$ cat config.mk
export PLATFORM = ihp-sg13g2
export DESIGN_NAME = gumnut_core
export DESIGN_NICKNAME = d
export VERILOG_FILES = /design/src/rtl/gumnut_pkg.sv /design/src/rtl/gumnut_alu.sv /design/src/rtl/gumnut_core.sv
export SDC_FILE = /design/constraint.sdc
export NUM_CORES = 1
export LEC_CHECK = 0
export BUFFER_PORTS_ARGS = -buffer_cell sg13g2_buf_4
export CAP_MARGIN = 0
export CORE_MARGIN = 22
export CORE_UTILIZATION = 35
export CTS_BUF_LIST = sg13g2_buf_4
export DETAILED_ROUTE_END_ITERATION = 16
export PLACE_DENSITY = 0.48
export SYNTH_ARGS = -nofsm -noshare
export SYNTH_HDL_FRONTEND = slang
export SYNTH_SLANG_ARGS = --single-unit
$ cat constraint.sdc
create_clock -name clk_i -period 5.3 [get_ports clk_i]
set_input_delay 1.06 -clock clk_i [delete_from_list [all_inputs] [get_ports clk_i]]
set_output_delay 1.06 -clock clk_i [all_outputs]
set_load 0.02 [all_outputs]
$ cat src/rtl/gumnut_pkg.sv
// gumnut_pkg: shared types and opcode field constants for the Gumnut core.
//   state_e      - instruction sequencer states
//   alu_fn_e     - ALU function codes (immediate and register forms)
//   shift_fn_e   - shifter function codes
//   mem_fn_e     - memory / I/O function codes
//   branch_fn_e  - conditional branch codes
//   misc_fn_e    - miscellaneous instruction codes
//   OP_*         - opcode prefixes, compared against the top bits of IR
package gumnut_pkg;

    typedef enum logic [1:0] {
        ST_FETCH   = 2'd0,
        ST_EXECUTE = 2'd1,
        ST_MEM     = 2'd2
    } state_e;

    typedef enum logic [2:0] {
        ALU_ADD  = 3'd0,
        ALU_ADDC = 3'd1,
        ALU_SUB  = 3'd2,
        ALU_SUBC = 3'd3,
        ALU_AND  = 3'd4,
        ALU_OR   = 3'd5,
        ALU_XOR  = 3'd6,
        ALU_MASK = 3'd7
    } alu_fn_e;

    typedef enum logic [1:0] {
        SH_SHL = 2'd0,
        SH_SHR = 2'd1,
        SH_ROL = 2'd2,
        SH_ROR = 2'd3
    } shift_fn_e;

    typedef enum logic [1:0] {
        MEM_LDM = 2'd0,
        MEM_STM = 2'd1,
        MEM_INP = 2'd2,
        MEM_OUT = 2'd3
    } mem_fn_e;

    typedef enum logic [1:0] {
        BR_BZ  = 2'd0,
        BR_BNZ = 2'd1,
        BR_BC  = 2'd2,
        BR_BNC = 2'd3
    } branch_fn_e;

    typedef enum logic [2:0] {
        MISC_RET = 3'd0
    } misc_fn_e;

    // Opcode prefixes (IR[17] == 0 is the ALU-immediate class).
    localparam logic [3:0] OP_ALU_REG = 4'b1110;    // IR[17:14]
    localparam logic [2:0] OP_SHIFT   = 3'b110;     // IR[17:15]
    localparam logic [1:0] OP_MEM     = 2'b10;      // IR[17:16]
    localparam logic [5:0] OP_BRANCH  = 6'b111110;  // IR[17:12]
    localparam logic [4:0] OP_JUMP    = 5'b11110;   // IR[17:13]
    localparam logic [6:0] OP_MISC    = 7'b1111110; // IR[17:11]

endpackage

$ cat src/rtl/gumnut_alu.sv
// gumnut_alu: combinational ALU and shifter.
//   a_i, b_i    - 8-bit operands (b_i unused by the shifter)
//   shift_i     - 1 selects the shifter, 0 the ALU
//   alu_fn_i    - ALU function
//   shift_fn_i  - shifter function, count_i - shift distance 0..7
//   c_i         - carry/borrow in for addc/subc
//   result_o    - 8-bit result, z_o - result is zero, c_o - carry/borrow/last bit out
module gumnut_alu
    import gumnut_pkg::*;
(
    input  logic [7:0] a_i,
    input  logic [7:0] b_i,
    input  logic       shift_i,
    input  alu_fn_e    alu_fn_i,
    input  shift_fn_e  shift_fn_i,
    input  logic [2:0] count_i,
    input  logic       c_i,
    output logic [7:0] result_o,
    output logic       z_o,
    output logic       c_o
);

    logic [8:0]  arith;
    logic [15:0] t_left;
    logic [15:0] t_right;

    always_comb begin
        result_o = 8'h00;
        c_o      = 1'b0;
        arith    = 9'h000;
        // Shifting into a double-width word leaves the last bit shifted out
        // sitting just beyond the result byte; with count 0 that bit is 0.
        t_left   = {8'h00, a_i} << count_i;
        t_right  = {a_i, 8'h00} >> count_i;
        if (shift_i) begin
            unique case (shift_fn_i)
                SH_SHL: begin
                    result_o = t_left[7:0];
                    c_o      = t_left[8];
                end
                SH_SHR: begin
                    result_o = t_right[15:8];
                    c_o      = t_right[7];
                end
                SH_ROL: begin
                    result_o = t_left[7:0] | t_left[15:8];
                    c_o      = (count_i != 3'd0) && result_o[0];
                end
                SH_ROR: begin
                    result_o = t_right[15:8] | t_right[7:0];
                    c_o      = (count_i != 3'd0) && result_o[7];
                end
                default: ;
            endcase
        end else begin
            unique case (alu_fn_i)
                ALU_ADD:  arith = {1'b0, a_i} + {1'b0, b_i};
                ALU_ADDC: arith = {1'b0, a_i} + {1'b0, b_i} + {8'h00, c_i};
                // Bit 8 of the 9-bit difference is the borrow.
                ALU_SUB:  arith = {1'b0, a_i} - {1'b0, b_i};
                ALU_SUBC: arith = {1'b0, a_i} - {1'b0, b_i} - {8'h00, c_i};
                ALU_AND:  arith = {1'b0, a_i & b_i};
                ALU_OR:   arith = {1'b0, a_i | b_i};
                ALU_XOR:  arith = {1'b0, a_i ^ b_i};
                ALU_MASK: arith = {1'b0, a_i & ~b_i};
                default: ;
            endcase
            result_o = arith[7:0];
            c_o      = arith[8];
        end
    end

    assign z_o = (result_o == 8'h00);

endmodule

$ cat src/rtl/gumnut_core.sv
// gumnut_core: multi-cycle Gumnut processor (FETCH -> EXECUTE -> [MEM]).
//   clk_i, rst_i                    - clock, synchronous active-high reset
//   inst_*                          - instruction bus (12-bit address, 18-bit word)
//   data_*                          - data memory bus (ldm/stm)
//   port_*                          - I/O bus (inp/out), same handshake as data bus
//   int_req, int_ack                - interrupts are not supported; int_ack is 0
//   debug                           - when 1, prints each executed instruction
module gumnut_core
    import gumnut_pkg::*;
#(
    parameter logic debug = 1'b0
) (
    input  logic        clk_i,
    input  logic        rst_i,
    output logic        inst_cyc_o,
    output logic        inst_stb_o,
    input  logic        inst_ack_i,
    output logic [11:0] inst_adr_o,
    input  logic [17:0] inst_dat_i,
    output logic        data_cyc_o,
    output logic        data_stb_o,
    output logic        data_we_o,
    input  logic        data_ack_i,
    output logic [7:0]  data_adr_o,
    output logic [7:0]  data_dat_o,
    input  logic [7:0]  data_dat_i,
    output logic        port_cyc_o,
    output logic        port_stb_o,
    output logic        port_we_o,
    input  logic        port_ack_i,
    output logic [7:0]  port_adr_o,
    output logic [7:0]  port_dat_o,
    input  logic [7:0]  port_dat_i,
    input  logic        int_req,
    output logic        int_ack
);

    state_e      state_q, state_d;
    logic [11:0] pc_q, pc_d;
    logic [17:0] ir_q, ir_d;
    logic        z_q, z_d, c_q, c_d;
    logic [2:0]  sp_q, sp_d;
    logic [7:0]  GPR [0:7];
    logic [11:0] stack_q [0:7];

    logic        gpr_we, stack_push;
    logic [7:0]  gpr_wdata;

    // Instruction fields and register reads (r0 is never written, so it reads 0).
    logic [2:0]  rd_idx, rs_idx, r2_idx;
    logic [7:0]  imm, rs_val, rd_val, r2_val, mem_adr, mem_rdata;
    logic [11:0] pc_inc, br_target, ret_adr;
    assign rd_idx    = ir_q[13:11];
    assign rs_idx    = ir_q[10:8];
    assign r2_idx    = ir_q[7:5];
    assign imm       = ir_q[7:0];
    assign rs_val    = GPR[rs_idx];
    assign rd_val    = GPR[rd_idx];
    assign r2_val    = GPR[r2_idx];
    assign mem_adr   = rs_val + imm;
    assign pc_inc    = pc_q + 12'd1;
    assign br_target = pc_inc + {{4{imm[7]}}, imm};
    assign ret_adr   = stack_q[sp_q - 3'd1];

    logic is_alu_imm, is_alu_reg, is_shift, is_mem, is_branch, is_jump, is_misc;
    assign is_alu_imm = ~ir_q[17];
    assign is_alu_reg = (ir_q[17:14] == OP_ALU_REG);
    assign is_shift   = (ir_q[17:15] == OP_SHIFT);
    assign is_mem     = (ir_q[17:16] == OP_MEM);
    assign is_branch  = (ir_q[17:12] == OP_BRANCH);
    assign is_jump    = (ir_q[17:13] == OP_JUMP);
    assign is_misc    = (ir_q[17:11] == OP_MISC);

    mem_fn_e mem_fn;
    logic    mem_port, mem_write, mem_ack;
    assign mem_fn    = mem_fn_e'(ir_q[15:14]);
    assign mem_port  = (mem_fn == MEM_INP) || (mem_fn == MEM_OUT);
    assign mem_write = (mem_fn == MEM_STM) || (mem_fn == MEM_OUT);
    assign mem_ack   = mem_port ? port_ack_i : data_ack_i;
    assign mem_rdata = mem_port ? port_dat_i : data_dat_i;

    logic [7:0] alu_result;
    logic       alu_z, alu_c;

    gumnut_alu u_alu (
        .a_i        (rs_val),
        .b_i        (is_alu_imm ? imm : r2_val),
        .shift_i    (is_shift),
        .alu_fn_i   (alu_fn_e'(is_alu_imm ? ir_q[16:14] : ir_q[2:0])),
        .shift_fn_i (shift_fn_e'(ir_q[1:0])),
        .count_i    (ir_q[7:5]),
        .c_i        (c_q),
        .result_o   (alu_result),
        .z_o        (alu_z),
        .c_o        (alu_c)
    );

    logic branch_taken;
    always_comb begin
        branch_taken = 1'b0;
        unique case (branch_fn_e'(ir_q[11:10]))
            BR_BZ:   branch_taken = z_q;
            BR_BNZ:  branch_taken = ~z_q;
            BR_BC:   branch_taken = c_q;
            BR_BNC:  branch_taken = ~c_q;
            default: ;
        endcase
    end

    always_comb begin
        state_d    = state_q;
        pc_d       = pc_q;
        ir_d       = ir_q;
        z_d        = z_q;
        c_d        = c_q;
        sp_d       = sp_q;
        gpr_we     = 1'b0;
        gpr_wdata  = alu_result;
        stack_push = 1'b0;
        unique case (state_q)
            ST_FETCH: begin
                if (inst_ack_i) begin
                    ir_d    = inst_dat_i;
                    state_d = ST_EXECUTE;
                end
            end
            ST_EXECUTE: begin
                state_d = ST_FETCH;
                pc_d    = pc_inc;
                if (is_alu_imm || is_alu_reg || is_shift) begin
                    gpr_we = 1'b1;
                    z_d    = alu_z;
                    c_d    = alu_c;
                end else if (is_mem) begin
                    // PC advances only once the bus transfer completes.
                    state_d = ST_MEM;
                    pc_d    = pc_q;
                end else if (is_branch) begin
                    if (branch_taken) pc_d = br_target;
                end else if (is_jump) begin
                    pc_d       = ir_q[11:0];
                    stack_push = ir_q[12];
                    if (ir_q[12]) sp_d = sp_q + 3'd1;
                end else if (is_misc && (misc_fn_e'(ir_q[10:8]) == MISC_RET)) begin
                    pc_d = ret_adr;
                    sp_d = sp_q - 3'd1;
                end
            end
            ST_MEM: begin
                if (mem_ack) begin
                    gpr_we    = ~mem_write;
                    gpr_wdata = mem_rdata;
                    pc_d      = pc_inc;
                    state_d   = ST_FETCH;
                end
            end
            default: state_d = ST_FETCH;
        endcase
    end

    // The return stack is cleared with everything else so a ret without a
    // matching jsb always lands at a deterministic address.
    always_ff @(posedge clk_i) begin
        if (rst_i) begin
            state_q <= ST_FETCH;
            pc_q    <= 12'h000;
            ir_q    <= 18'h00000;
            z_q     <= 1'b0;
            c_q     <= 1'b0;
            sp_q    <= 3'd0;
            for (int i = 0; i < 8; i++) begin
                GPR[i]     <= 8'h00;
                stack_q[i] <= 12'h000;
            end
        end else begin
            state_q <= state_d;
            pc_q    <= pc_d;
            ir_q    <= ir_d;
            z_q     <= z_d;
            c_q     <= c_d;
            sp_q    <= sp_d;
            if (gpr_we && (rd_idx != 3'd0)) GPR[rd_idx] <= gpr_wdata;
            if (stack_push) stack_q[sp_q] <= pc_inc;
        end
    end

    // The fetch strobe is masked while reset is held so that every bus
    // strobe is low for as long as rst_i is asserted.
    logic in_mem;
    assign in_mem     = (state_q == ST_MEM);
    assign inst_cyc_o = (state_q == ST_FETCH) && !rst_i;
    assign inst_stb_o = inst_cyc_o;
    assign inst_adr_o = pc_q;

    assign data_cyc_o = in_mem && !mem_port;
    assign data_stb_o = data_cyc_o;
    assign data_we_o  = data_cyc_o && mem_write;
    assign data_adr_o = data_cyc_o ? mem_adr : 8'h00;
    assign data_dat_o = data_cyc_o ? rd_val : 8'h00;

    assign port_cyc_o = in_mem && mem_port;
    assign port_stb_o = port_cyc_o;
    assign port_we_o  = port_cyc_o && mem_write;
    assign port_adr_o = port_cyc_o ? mem_adr : 8'h00;
    assign port_dat_o = port_cyc_o ? rd_val : 8'h00;

    assign int_ack = 1'b0;
    logic unused_int_req;
    assign unused_int_req = int_req;

    generate
        if (debug) begin : g_debug
            always_ff @(posedge clk_i) begin
                if (!rst_i && (state_q == ST_EXECUTE))
                    $display("gumnut: pc=%03h ir=%05h we=%0d r%0d<=%02h z=%0d c=%0d pc_next=%03h",
                             pc_q, ir_q, gpr_we, rd_idx, gpr_wdata, z_d, c_d, pc_d);
            end
        end
    endgenerate

endmodule

Word-level counts from Yosys, hierarchy flattened
Memories as Yosys holds them, arrays and structs flattened. A register that Yosys moved wholly into a read port is not among the register bits.
Cells that the tools add are included.
{"block": "totals", "register_bits": 37, "ram_bits": 160, "inputBits": 40, "word_cells": 153, "memories": 2}
{"memory": "stack_q", "depth": 8, "width": 12, "read_ports": 1, "rd_clocked_by_memory_dff": 0, "write_ports": 8, "line_no": "gumnut_core.sv:44", "source": "logic [11:0] stack_q [0:7];"}
{"memory": "GPR", "depth": 8, "width": 8, "read_ports": 3, "rd_clocked_by_memory_dff": 3, "write_ports": 8, "line_no": "gumnut_core.sv:43", "source": "logic [7:0] GPR [0:7];"}
{"block": "classes", "add_sub_neg": 9, "n_eq_ne": 28, "shift": 2, "muxes": 60, "n_bitwise": 14, "reduce_logical": 32}
{"op": "12-bit 2-to-1 mux", "n": 8}
{"op": "8-bit 2-to-1 mux", "n": 10}
{"op": "9-bit one-hot mux with 8 select lines", "n": 1}
{"op": "3-bit 2-to-1 mux", "n": 12}
{"op": "8-bit one-hot mux with 4 select lines", "n": 1}
{"op": "8-bit bitwise OR", "n": 3}
{"op": "12-bit one-hot mux with 2 select lines", "n": 1}
{"op": "1-bit 2-to-1 mux", "n": 19}
{"op": "8-bit AND", "n": 2}
{"op": "2-bit == test, second input constant", "n": 8}
{"op": "8-bit by 3-bit left shift with 16-bit output", "n": 1}
{"op": "16-bit by 3-bit right shift with 16-bit output", "n": 1}
{"op": "3-bit == test, second input constant", "n": 5}
{"op": "12-bit by 1-bit adder with 12-bit output, second input constant", "n": 1}
{"op": "12-bit adder", "n": 1}
{"op": "12-bit OR reduction", "n": 1}
{"op": "8-bit by 8-bit adder with 9-bit output", "n": 1}
{"op": "9-bit by 1-bit adder with 9-bit output", "n": 1}
{"op": "1-bit logical AND", "n": 9}
{"op": "8-bit by 8-bit subtractor with 9-bit output", "n": 1}
{"op": "9-bit by 1-bit subtractor with 9-bit output", "n": 1}
{"op": "8-bit adder", "n": 1}
{"op": "2-bit by 1-bit == test with 1-bit output, second input constant", "n": 4}
{"op": "8-bit zero test", "n": 1}
{"op": "27 further kinds", "n": 51}

Logic depth before layout (Yosys ltp)
Gate-level depths: netlist (run 1).
{"block": "depth", "depth_word": 11, "mapped_depth": 20, "ltp_nobuf": 12}

Hierarchy
From an unflattened synthesis (run 1), not the netlist that was laid out.
{"block": "hier_totals", "hier_cells": 1799, "area_unflattened_um2": 26630.2}
{"module": "gumnut_core", "instances": 1, "cells_per_inst": 1374, "area_each_um2": 22444.8}
{"module": "gumnut_alu", "instances": 1, "cells_per_inst": 425, "area_each_um2": 4185.4}

Worst setup path after synthesis (run 1)
Ideal clock, no wire load.
{"block": "synth_path", "path_kind": "in2out", "start": "input rst_i", "end": "output inst_stb_o", "arrival_time_ns": 2.009, "required_ns": 4.240, "setup_slack_ns": 2.231, "stages": 6, "n_path_buf": 5, "cell_sequence": "buf_1 -> buf_1 -> buf_1 -> buf_1 -> nor3_1 -> buf_1"}
{"block": "synth_via", "elab_chain_len": 2}
{"item": "from (decl)", "line_no": "gumnut_core.sv:14", "source": "input logic rst_i,"}
{"item": "1-bit zero test", "line_no": "gumnut_core.sv:191", "source": "assign inst_cyc_o = (state_q == ST_FETCH) && !rst_i;"}
{"item": "1-bit logical AND", "line_no": "gumnut_core.sv:191"}
{"item": "to (decl)", "line_no": "gumnut_core.sv:16", "source": "output logic inst_stb_o,"}
Every way passes these cells.

==> results of run 1 <==
[power groups by stage]
stage / clock network, W / logic [W] / registers [W]
final: 0.000727 / 0.000503 / 0.00205
after global routing: 0.000809 / 0.000548 / 0.00205
after CTS: 0.000745 / 0.000496 / 0.00205
after detailed placement: 0 / 0.000494 / 0.00208
after global placement: 0 / 0.000494 / 0.00208
after floorplan: 0 / 0.000418 / 0.00207
[area by class of cell]
cell class,instances,area (µm²)
Tie cell,199,1440
Sequential cell,198,9700
Multi-Input combinational cell,1454,16600
Timing Repair Buffer,273,2630
Clock inverter,6,32.7
Clock buffer,49,711
Fill cell,5394,51800
Inverter,24,131
[layer usage]
metal,up-vias,GRT usage
Metal4,3,0.00138
Metal1,7355,-
Metal3,393,0.131
Metal5,-,0
Metal2,7021,0.223
[flip-flops by register name, summed over array words and instances, names as in the netlist, named ones only]
| register | flops |
|---|---|
| ir_q | 18 |
| state_q | 2 |
| inst_adr_o | 12 |
| stack_q | 96 |
| sp_q | 3 |
| z_q | 1 |
| c_q | 1 |
| GPR | 56 |
[kinds of logic (layout without fill, tap and decap cells)]
family / Yosys count / in the layout / synth area share
simple gates: 805 / 805 / 0.256
compound gates: 426 / 426 / 0.149
buf+inv: 311 / 352 / 0.102
flops: 198 / 198 / 0.331
mux: 153 / 153 / 0.126
xor+xnor: 70 / 70 / 0.0347
other cells: 2 / 199 / 0.000495
[critical path, stage by stage (launching register included)]
cell and delay (ns):
dfrbpq_1 0.25, buf_1 0.19, buf_1 0.18, buf_1 0.22, mux2_2 0.17, nor2_2 0.06
nor4_1 0.38, o21ai_1 0.17, nand3_1 0.07, a21oi_1 0.15, a221oi_1 0.19, o21ai_1 0.12
a21o_1 0.16, a21oi_1 0.09, xnor2_1 0.14, nor2_1 0.09, buf_4 0.12
[cells in the mapped netlist (all sizes together)]
| cell | instances | area (µm²) |
|---|---|---|
| nor4 | 22 | 261 |
| tielo | 1 | 7.26 |
| nand2 | 177 | 1290 |
| and3 | 12 | 152 |
| xor2 | 11 | 160 |
| nor2b | 48 | 443 |
| nor3 | 46 | 461 |
| inv | 24 | 131 |
| tiehi | 1 | 7.26 |
| or4 | 14 | 207 |
| nand3 | 67 | 608 |
| nand3b | 121 | 1540 |
| and4 | 7 | 103 |
| or3 | 15 | 194 |
| a21o | 23 | 292 |
| a22oi | 23 | 250 |
| nor2 | 174 | 1280 |
| buf | 287 | 2870 |
| dfrbpq | 198 | 9700 |
| mux4 | 46 | 1750 |
| o21ai | 224 | 2030 |
| mux2 | 107 | 1950 |
| a21oi | 93 | 876 |
| nand4 | 20 | 218 |
| or2 | 25 | 227 |
| nand2b | 37 | 341 |
| a221oi | 63 | 914 |
| and2 | 20 | 181 |
| xnor2 | 59 | 856 |
[metrics by stage]
step / area [µm²] / cells / util
finish: 31200 / 2203 / 0.376
global route: 31200 / 2203 / 0.376
CTS: 31200 / 2203 / 0.376
detailed placement: 30500 / 2148 / 0.367
global placement: 30500 / 2148 / 0.367
floorplan: 30700 / 2162 / -
[cells in the final DEF (no fill, tap or decap), types with 36 or more instances in the layout]
cell,count
buf_1,183
xnor2_1,59
nor3_1,40
nand3_1,67
mux2_1,101
nor2_1,169
o21ai_1,224
tiehi,198
nor2b_1,46
nand3b_1,121
a21oi_1,87
buf_4,139
nand2_1,175
nand2b_1,36
dfrbpq_1,198
mux4_1,46
a221oi_1,63
[final timing paths]
path                               startpoint                           to  slack, ns  cells after the start
setup reg to reg                    flip-flop             z_q$_SDFFE_PP0P_       1.42                     14
hold reg to reg   stack_q[7][1]$_SDFFCE_PN0P_  stack_q[7][1]$_SDFFCE_PN0P_       0.30                      2
hold / removal    stack_q[7][1]$_SDFFCE_PN0P_  stack_q[7][1]$_SDFFCE_PN0P_       0.30                      2
setup / recovery                    flip-flop                data_adr_o[7]       1.07                     16
==> results_dict.tcl, run 1 <==
set metrics [dict create \
    drt_iter0_markers 807 \
    tap_cells 0 \
    p_seq_frac 0.626 \
    cts_tree "done" \
    rsz0062_at_grt "false" \
    fin_crit_ns 4.23 \
    netSwitchingFraction 0.218 \
    core_um2 83000 \
    grt_pass1_wl_um 110000 \
    synth_cells 1965 \
    setup_viol 0 \
    dieArea_um2 111000 \
    clk_pin_slew_worst_paths_ns 0.05 \
    track_usage 0.0864 \
    period_share 0.798 \
    grt_pass1_vias 14700 \
    drt-vias-per-instance 6.71 \
    cts_max_path_buffers 3 \
    rows 76 \
    fin_worst_skew_ns 0.0165 \
    tightest_slew_ns 0.786 \
    power.leakage_nw 3340 \
    p_int_w 0.00256 \
    powerDensity_nw_per_um2 105 \
    num_vias 14800 \
    io_pins 93 \
    htreeDepth 5 \
    finalWorstSetupSlack_ns 1.07 \
    fp.dieH_um 333 \
    detailedPlace.worstSlack_ns 1.51 \
    antenna_left 0 \
    syn-cell-area_um2 29300 \
    cp_data_required_time_ns 4.24 \
    cts_sinks 198 \
    cts_buffers 49 \
    drv_slew 0 \
    initial_core_util 0.353 \
    critPathArrivalTime_ns 3.17 \
    ys_warn_count 1 \
    root_buffer "buf_4" \
    holdWs_ns 0.301 \
    fin_tns_setup_ns 0 \
    power.switching_w 0.000717 \
    max-cap-violations 0 \
    start_kind "flip-flop" \
    wl_per_cell_um 33.6 \
    cts_setup_buffers 0 \
    grt_start_max_net_pins 17 \
    status "finished with violations" \
    ys_seq_elements 198 \
    hpwl_um 59500 \
    relSlewSlack 0.686 \
    syn_avg_cell_area_um2 14.9 \
    holdBufCountCts 0 \
    dieWidth_um 333 \
    antenna_found_initial 0 \
    max_clock_freq_mhz 237 \
    wirelength_um 74100 \
    io_buffers 90 \
    drive_above_1_share 0.0790 \
    p_clk_frac 0.221 \
    drt_pre_antenna_iters 4 \
    hold_violations 0 \
    p_comb_frac 0.153 \
    top_layer "Metal5" \
    cts_resized 0 \
    area_growth_pct 6.62 \
    insertion_delay_ns 0.44 \
    synth.distinct_cells 44 \
    violations "fanout limit" \
    peakVddDrop_mv 3.26 \
    hp-class "flip-flop to flip-flop" \
    critical_path_class "flip-flop to primary output" \
    crit_fanout 7 \
    finalPower_w 0.00328 \
    post-route-drc-count 0 \
    grt-ovfl-total 0 \
    end_kind "primary output" \
    finalNetCount 2239 \
    metal4_length_um 2870 \
    wl_metal2_um 40000 \
    routed-wl-metal3_um 31200 \
    ys_seq_area_frac 0.331 \
    drv_fanout 1 \
    gp_congestion 0.504 \
    n_antenna_cell 0 \
]
Note: power is estimated with default switching activity, not from simulation.
==> run 2: changes to the inputs <==
--- a/config.mk
+++ b/config.mk
@@ -11,7 +11,7 @@
 export CORE_UTILIZATION = 35
 export CTS_BUF_LIST = sg13g2_buf_4
 export DETAILED_ROUTE_END_ITERATION = 16
-export PLACE_DENSITY = 0.48
+export PLACE_DENSITY = 0.5
 export SYNTH_ARGS = -nofsm -noshare
 export SYNTH_HDL_FRONTEND = slang
 export SYNTH_SLANG_ARGS = --single-unit
==> constraint.sdc (replaced) <==
create_clock -name clk_i -period 3.6 [get_ports clk_i]
set_input_delay 0.72 -clock clk_i [delete_from_list [all_inputs] [get_ports clk_i]]
set_output_delay 0.72 -clock clk_i [all_outputs]
set_load 0.02 [all_outputs]
==> run 2 against run 1 <==
The run still ends with fanout limit unresolved; combinational power increased by 52%; core utilization grew 0.29 points; count of clock-buffer cells in the layout stayed put; via count grew 0.58%; largest cell class unchanged; critical path depth down 2; clock skew rose by 0.0066 ns; sequential power increased by 48%; power increased by 48%; sequential cell count unchanged; sequential share of layout area fell by 0.23 points; critical endpoint is now port_adr_o[7]; final cell count rose by 1.1%.
==> results_dict.tcl, run 2 (same netlist as run 1, synthesis figures left out) <==
set metrics [dict create \
    status "finished with violations" \
    violations "fanout limit" \
    rsz0062_at_grt "false" \
    grt_start_max_net_pins 17 \
    drt-vias-per-instance 6.67 \
    largest_reg_flops 96 \
    area_growth_pct 7.45 \
    drv_slew 0 \
    wirelength_um 73500 \
    grt_pass1_wl_um 111000 \
    finalNetCount 2264 \
    reg2reg_to "GPR[1][6]$_SDFFCE_PN0P_" \
    relSlewSlack 0.796 \
    finalPower_w 0.00486 \
    top_register "stack_q" \
    grt-ovfl-total 0 \
    io_pins 93 \
    insertion_delay_ns 0.43 \
    dieArea_um2 111000 \
    final_common_cell "o21ai_1" \
    clk_pin_slew_worst_paths_ns 0.05 \
    initial_core_util 0.353 \
    crit_path_end "port_adr_o[7]" \
    rows 76 \
    root_buffer "buf_4" \
    core_um2 83000 \
    num_vias 14900 \
    fin_tns_setup_ns 0 \
    hold_depth 2 \
    max_clock_freq_mhz 296 \
    antenna_found_initial 0 \
    nFillCells 5368 \
    final_util 0.379 \
    wl_per_cell_um 33.0 \
    critPathArrivalTime_ns 2.66 \
    critical_path_class "flip-flop to primary output" \
    tightest_slew_ns 0.512 \
    regToRegSetupSlack_ns 0.32 \
    drive_above_1_share 0.0839 \
    fin_worst_skew_ns 0.0231 \
    cts_tree "done" \
    setup_viol 0 \
    reg2reg_depth 16 \
    finalWorstSetupSlack_ns 0.222 \
    power.leakage_nw 3320 \
    track_usage 0.0860 \
    largest_registers "stack_q: 96 flops, GPR: 56 flops, ir_q: 18 flops" \
    powerDensity_nw_per_um2 154 \
    cp_data_required_time_ns 2.88 \
    max-cap-violations 0 \
    crit_fanout 8 \
    hp-class "flip-flop to flip-flop" \
    drv_fanout 1 \
    holdWs_ns 0.298 \
    htreeDepth 5 \
    drt_iter0_markers 883 \
    detailedPlace.worstSlack_ns 0.375 \
    hpwl_um 59100 \
    io_buffers 90 \
    cts_sinks 198 \
    post-route-drc-count 0 \
    fin_crit_ns 3.38 \
    drt_pre_antenna_iters 5 \
    grt_pass1_vias 15000 \
    n_antenna_cell 0 \
    period_share 0.938 \
    hold_violations 0 \
    peakVddDrop_mv 5.34 \
    start_kind "flip-flop" \
    fp.dieH_um 333 \
    dieWidth_um 333 \
    end_kind "primary output" \
    cts_buffers 49 \
    antenna_left 0 \
    gp_congestion 0.510 \
    tap_cells 0 \
    cts_max_path_buffers 3 \
    layout_common_cells "o21ai_1 (224), tiehi (198), dfrbpq_1 (197), buf_1 (197), nand2_1 (175)" \
]
run 2: changes by cell type in the layout (fill, tap and decap cells not counted):
cell	previous run	this run
buf_1	183	197
dfrbpq_2	0	1
buf_8	0	2
buf_2	0	9
dfrbpq_1	198	197
nor4_1	20	19
nor4_2	2	3
run 2: worst min-delay path by stage:
| stage | start | slack (ns) | endpoint |
|---|---|---|---|
| floorplan | stack_q[1][11]$_SDFFCE_PN0P_ | 0.27 | stack_q[1][11]$_SDFFCE_PN0P_ |
| global placement | stack_q[5][11]$_SDFFCE_PN0P_ | 0.28 | stack_q[5][11]$_SDFFCE_PN0P_ |
| detailed placement | stack_q[5][11]$_SDFFCE_PN0P_ | 0.29 | stack_q[5][11]$_SDFFCE_PN0P_ |
| CTS | stack_q[2][11]$_SDFFCE_PN0P_ | 0.30 | stack_q[2][11]$_SDFFCE_PN0P_ |
| global route | stack_q[6][8]$_SDFFCE_PN0P_ | 0.32 | stack_q[6][8]$_SDFFCE_PN0P_ |
| finish | stack_q[2][11]$_SDFFCE_PN0P_ | 0.30 | stack_q[2][11]$_SDFFCE_PN0P_ |
run 2: layout make-up:
class	count	area (µm²)	share of cell area
Sequential cell	198	9700	0.308
Timing Repair Buffer	298	2860	0.0910
Clock inverter	6	32.7	0.00104
Clock buffer	49	711	0.0226
Multi-Input combinational cell	1454	16600	0.527
Inverter	24	131	0.00415
Tie cell	199	1440	0.0459
run 2: worst max-delay path, cell delays in order (launching register included):
cell and delay [ns]:
dfrbpq_2 0.26, mux2_2 0.20, a221oi_1 0.28, nor4_2 0.13
o21ai_1 0.17, nand3_1 0.12, a21oi_1 0.19, a221oi_1 0.08
buf_2 0.13, o21ai_1 0.10, a21o_1 0.15, a21oi_1 0.09
xnor2_1 0.15, nor2_1 0.09, buf_4 0.12
run 2: through the flow:
step                      instances  instance area [µm²]
after floorplan                2162                30700
after global placement         2170                30700
after detailed placement       2170                30700
after CTS                      2225                31500
after global routing           2228                31500
final                          2228                31500
run 2: timing repair:
item                       CTS  global route
hold buffers                 0             0
gates resized for setup      1             3
pin swaps                    0             1
setup endpoints to repair    4             4
setup buffers                0             3
run 2: where the power goes:
group | switching, W | internal, W
registers | 0.0000314 | 0.00300
logic | 0.000471 | 0.000293
clock network | 0.000556 | 0.000505
run 2: layer usage:
layer,vias up,global-route usage,wire length (µm)
Metal1,7401,-,-
Metal2,6996,0.221,38900
Metal3,459,0.130,31100
Metal4,2,0.00291,3460
Metal5,-,0,4
==> run 3: changes to the inputs <==
--- a/config.mk
+++ b/config.mk
@@ -7,11 +7,14 @@
 export LEC_CHECK = 0
 export BUFFER_PORTS_ARGS = -buffer_cell sg13g2_buf_4
 export CAP_MARGIN = 0
+export CELL_PAD_IN_SITES_DETAIL_PLACEMENT = 1
+export CELL_PAD_IN_SITES_GLOBAL_PLACEMENT = 1
+export CORE_ASPECT_RATIO = 1.5
 export CORE_MARGIN = 22
-export CORE_UTILIZATION = 35
+export CORE_UTILIZATION = 46
 export CTS_BUF_LIST = sg13g2_buf_4
 export DETAILED_ROUTE_END_ITERATION = 16
-export PLACE_DENSITY = 0.5
+export PLACE_DENSITY = 0.77
 export SYNTH_ARGS = -nofsm -noshare
 export SYNTH_HDL_FRONTEND = slang
 export SYNTH_SLANG_ARGS = --single-unit
==> run 3 against run 2 <==
Routed wire length grew 4.3%; register-to-register slack lost 0.11 ns; combinational power is essentially flat; critical path type is now flip-flop to flip-flop; largest power group unchanged; first-iteration DRC count grew 30%; the run still ends with fanout limit unresolved; highest routed layer unchanged; final cell count shrank 0.22%; sequential cell count is the same; hold slack gained 0.0052 ns; die area shrank 21%.
==> results_dict.tcl, run 3 (same netlist as run 1, synthesis figures left out) <==
set metrics [dict create \
    final_common_cell "o21ai_1" \
    hold_violations 0 \
    clk_pin_slew_worst_paths_ns 0.05 \
    drv_fanout 1 \
    n_antenna_cell 0 \
    cts_max_path_buffers 3 \
    drt_pre_antenna_iters 5 \
    start_kind "flip-flop" \
    hp-class "flip-flop to flip-flop" \
    max-cap-violations 0 \
    wl_per_cell_um 34.5 \
    antenna_left 0 \
    violations "fanout limit" \
    gp_congestion 0.531 \
    grt_start_max_net_pins 17 \
    track_usage 0.114 \
    insertion_delay_ns 0.42 \
    dieWidth_um 250 \
    p_clk_frac 0.216 \
    status "finished with violations" \
    grt-ovfl-total 0 \
    period_share 0.940 \
    p_seq_frac 0.626 \
    hpwl_um 62000 \
    netSwitchingFraction 0.217 \
    p_int_w 0.00378 \
    tap_cells 0 \
    htreeDepth 5 \
    relSlewSlack 0.744 \
    drive_above_1_share 0.0819 \
    setup_viol 0 \
    p_comb_frac 0.158 \
    cts_buffers 49 \
    area_growth_pct 7.23 \
    crit_fanout 8 \
    core_um2 63000 \
    drt_iter0_markers 1150 \
    initial_core_util 0.465 \
    fin_crit_ns 3.39 \
    num_vias 15500 \
    critical_path_class "flip-flop to flip-flop" \
    power.switching_w 0.00105 \
    peakVddDrop_mv 2.95 \
    fin_tns_setup_ns 0 \
    max_clock_freq_mhz 295 \
    post-route-drc-count 0 \
    end_kind "flip-flop" \
    drt-vias-per-instance 6.96 \
    layout_common_cells "o21ai_1 (224), buf_1 (200), tiehi (198)" \
    grt_pass1_vias 15300 \
    largest_registers "stack_q: 96 flops, GPR: 56 flops, ir_q: 18 flops" \
    io_buffers 90 \
    fin_worst_skew_ns 0.0156 \
    critPathArrivalTime_ns 3.67 \
    powerDensity_nw_per_um2 154 \
    top_register "stack_q" \
    antenna_found_initial 0 \
    finalNetCount 2259 \
    cts_tree "done" \
    tightest_slew_ns 0.641 \
    power.leakage_nw 1890 \
    rows 81 \
    io_pins 93 \
    cp_data_required_time_ns 3.88 \
    largest_reg_flops 96 \
    final_util 0.498 \
    root_buffer "buf_4" \
    fp.dieH_um 353 \
    drv_slew 0 \
    dieArea_um2 88300 \
    wirelength_um 76700 \
    grt_pass1_wl_um 115000 \
    cts_sinks 198 \
]
## run 3: repair_timing
item / 4_1_cts / 5_1_grt
resized for setup: 0 / 6
setup endpoints to repair: 0 / 4
setup buffers: 0 / 3
hold endpoints to repair: 0 / 0
hold buffers: 0 / 0
## run 3: power by group through the flow
stage	clock, W	combinational, W	sequential [W]
global placement	0	0.000731	0.00307
floorplan	0	0.000616	0.00305
global route	0.00114	0.000828	0.00303
finish	0.00105	0.000762	0.00303
CTS	0.00106	0.000749	0.00303
detailed placement	0	0.000745	0.00307
## run 3: worst max-delay path, cell delays in order (launching register included)
cell	delay, ns
dfrbpq_1	0.31
buf_1	0.25
mux2_1	0.21
a221oi_1	0.27
nor2_1	0.18
nand2_1	0.20
nand4_1	0.29
nand4_1	0.18
buf_1	0.16
a22oi_1	0.11
nor3_1	0.18
o21ai_1	0.09
a221oi_1	0.30
buf_1	0.15
and3_1	0.25
o21ai_1	0.11
## run 3: stage by stage
stage          setup slack (ns)  cell area [µm²]  hold slack [ns]  std cells  total power, W
4_1_cts                  0.0973            31400            0.305       2220         0.00484
6_report                  0.214            31400            0.303       2223         0.00484
2_1_floorplan             0.875            30700            0.272       2162         0.00366
3_3_place_gp              0.364            30600            0.282       2165         0.00380
5_1_grt                -0.00119            31400            0.316       2223         0.00500
3_5_place_dp              0.321            30600            0.289       2165         0.00381
## run 3: area by class of cell
class / instances / area, µm²
tie: 199 / 1440
sequential: 198 / 9700
clock inverter: 6 / 32.7
fill: 4470 / 31600
clock buffer: 49 / 711
inverter: 24 / 131
timing repair buffer: 293 / 2790
multi-input combinational: 1454 / 16600
## run 3: worst paths after layout
| path | from | end | slack [ns] | cells past startpoint |
|---|---|---|---|---|
| setup / recovery | flip-flop | GPR[4][7]$_SDFFCE_PN0P_ | 0.21 | 15 |
| hold / removal | stack_q[7][1]$_SDFFCE_PN0P_ | stack_q[7][1]$_SDFFCE_PN0P_ | 0.30 | 2 |
| setup reg to reg | flip-flop | GPR[4][7]$_SDFFCE_PN0P_ | 0.21 | 15 |
| hold reg to reg | stack_q[7][1]$_SDFFCE_PN0P_ | stack_q[7][1]$_SDFFCE_PN0P_ | 0.30 | 2 |
## run 3: per-layer routing
metal	wire length, µm	track usage	vias to the layer above
Metal3	28700	0.148	677
Metal5	68	0	-
Metal2	42100	0.318	7372
Metal4	5820	0.00740	5
Metal1	-	-	7420
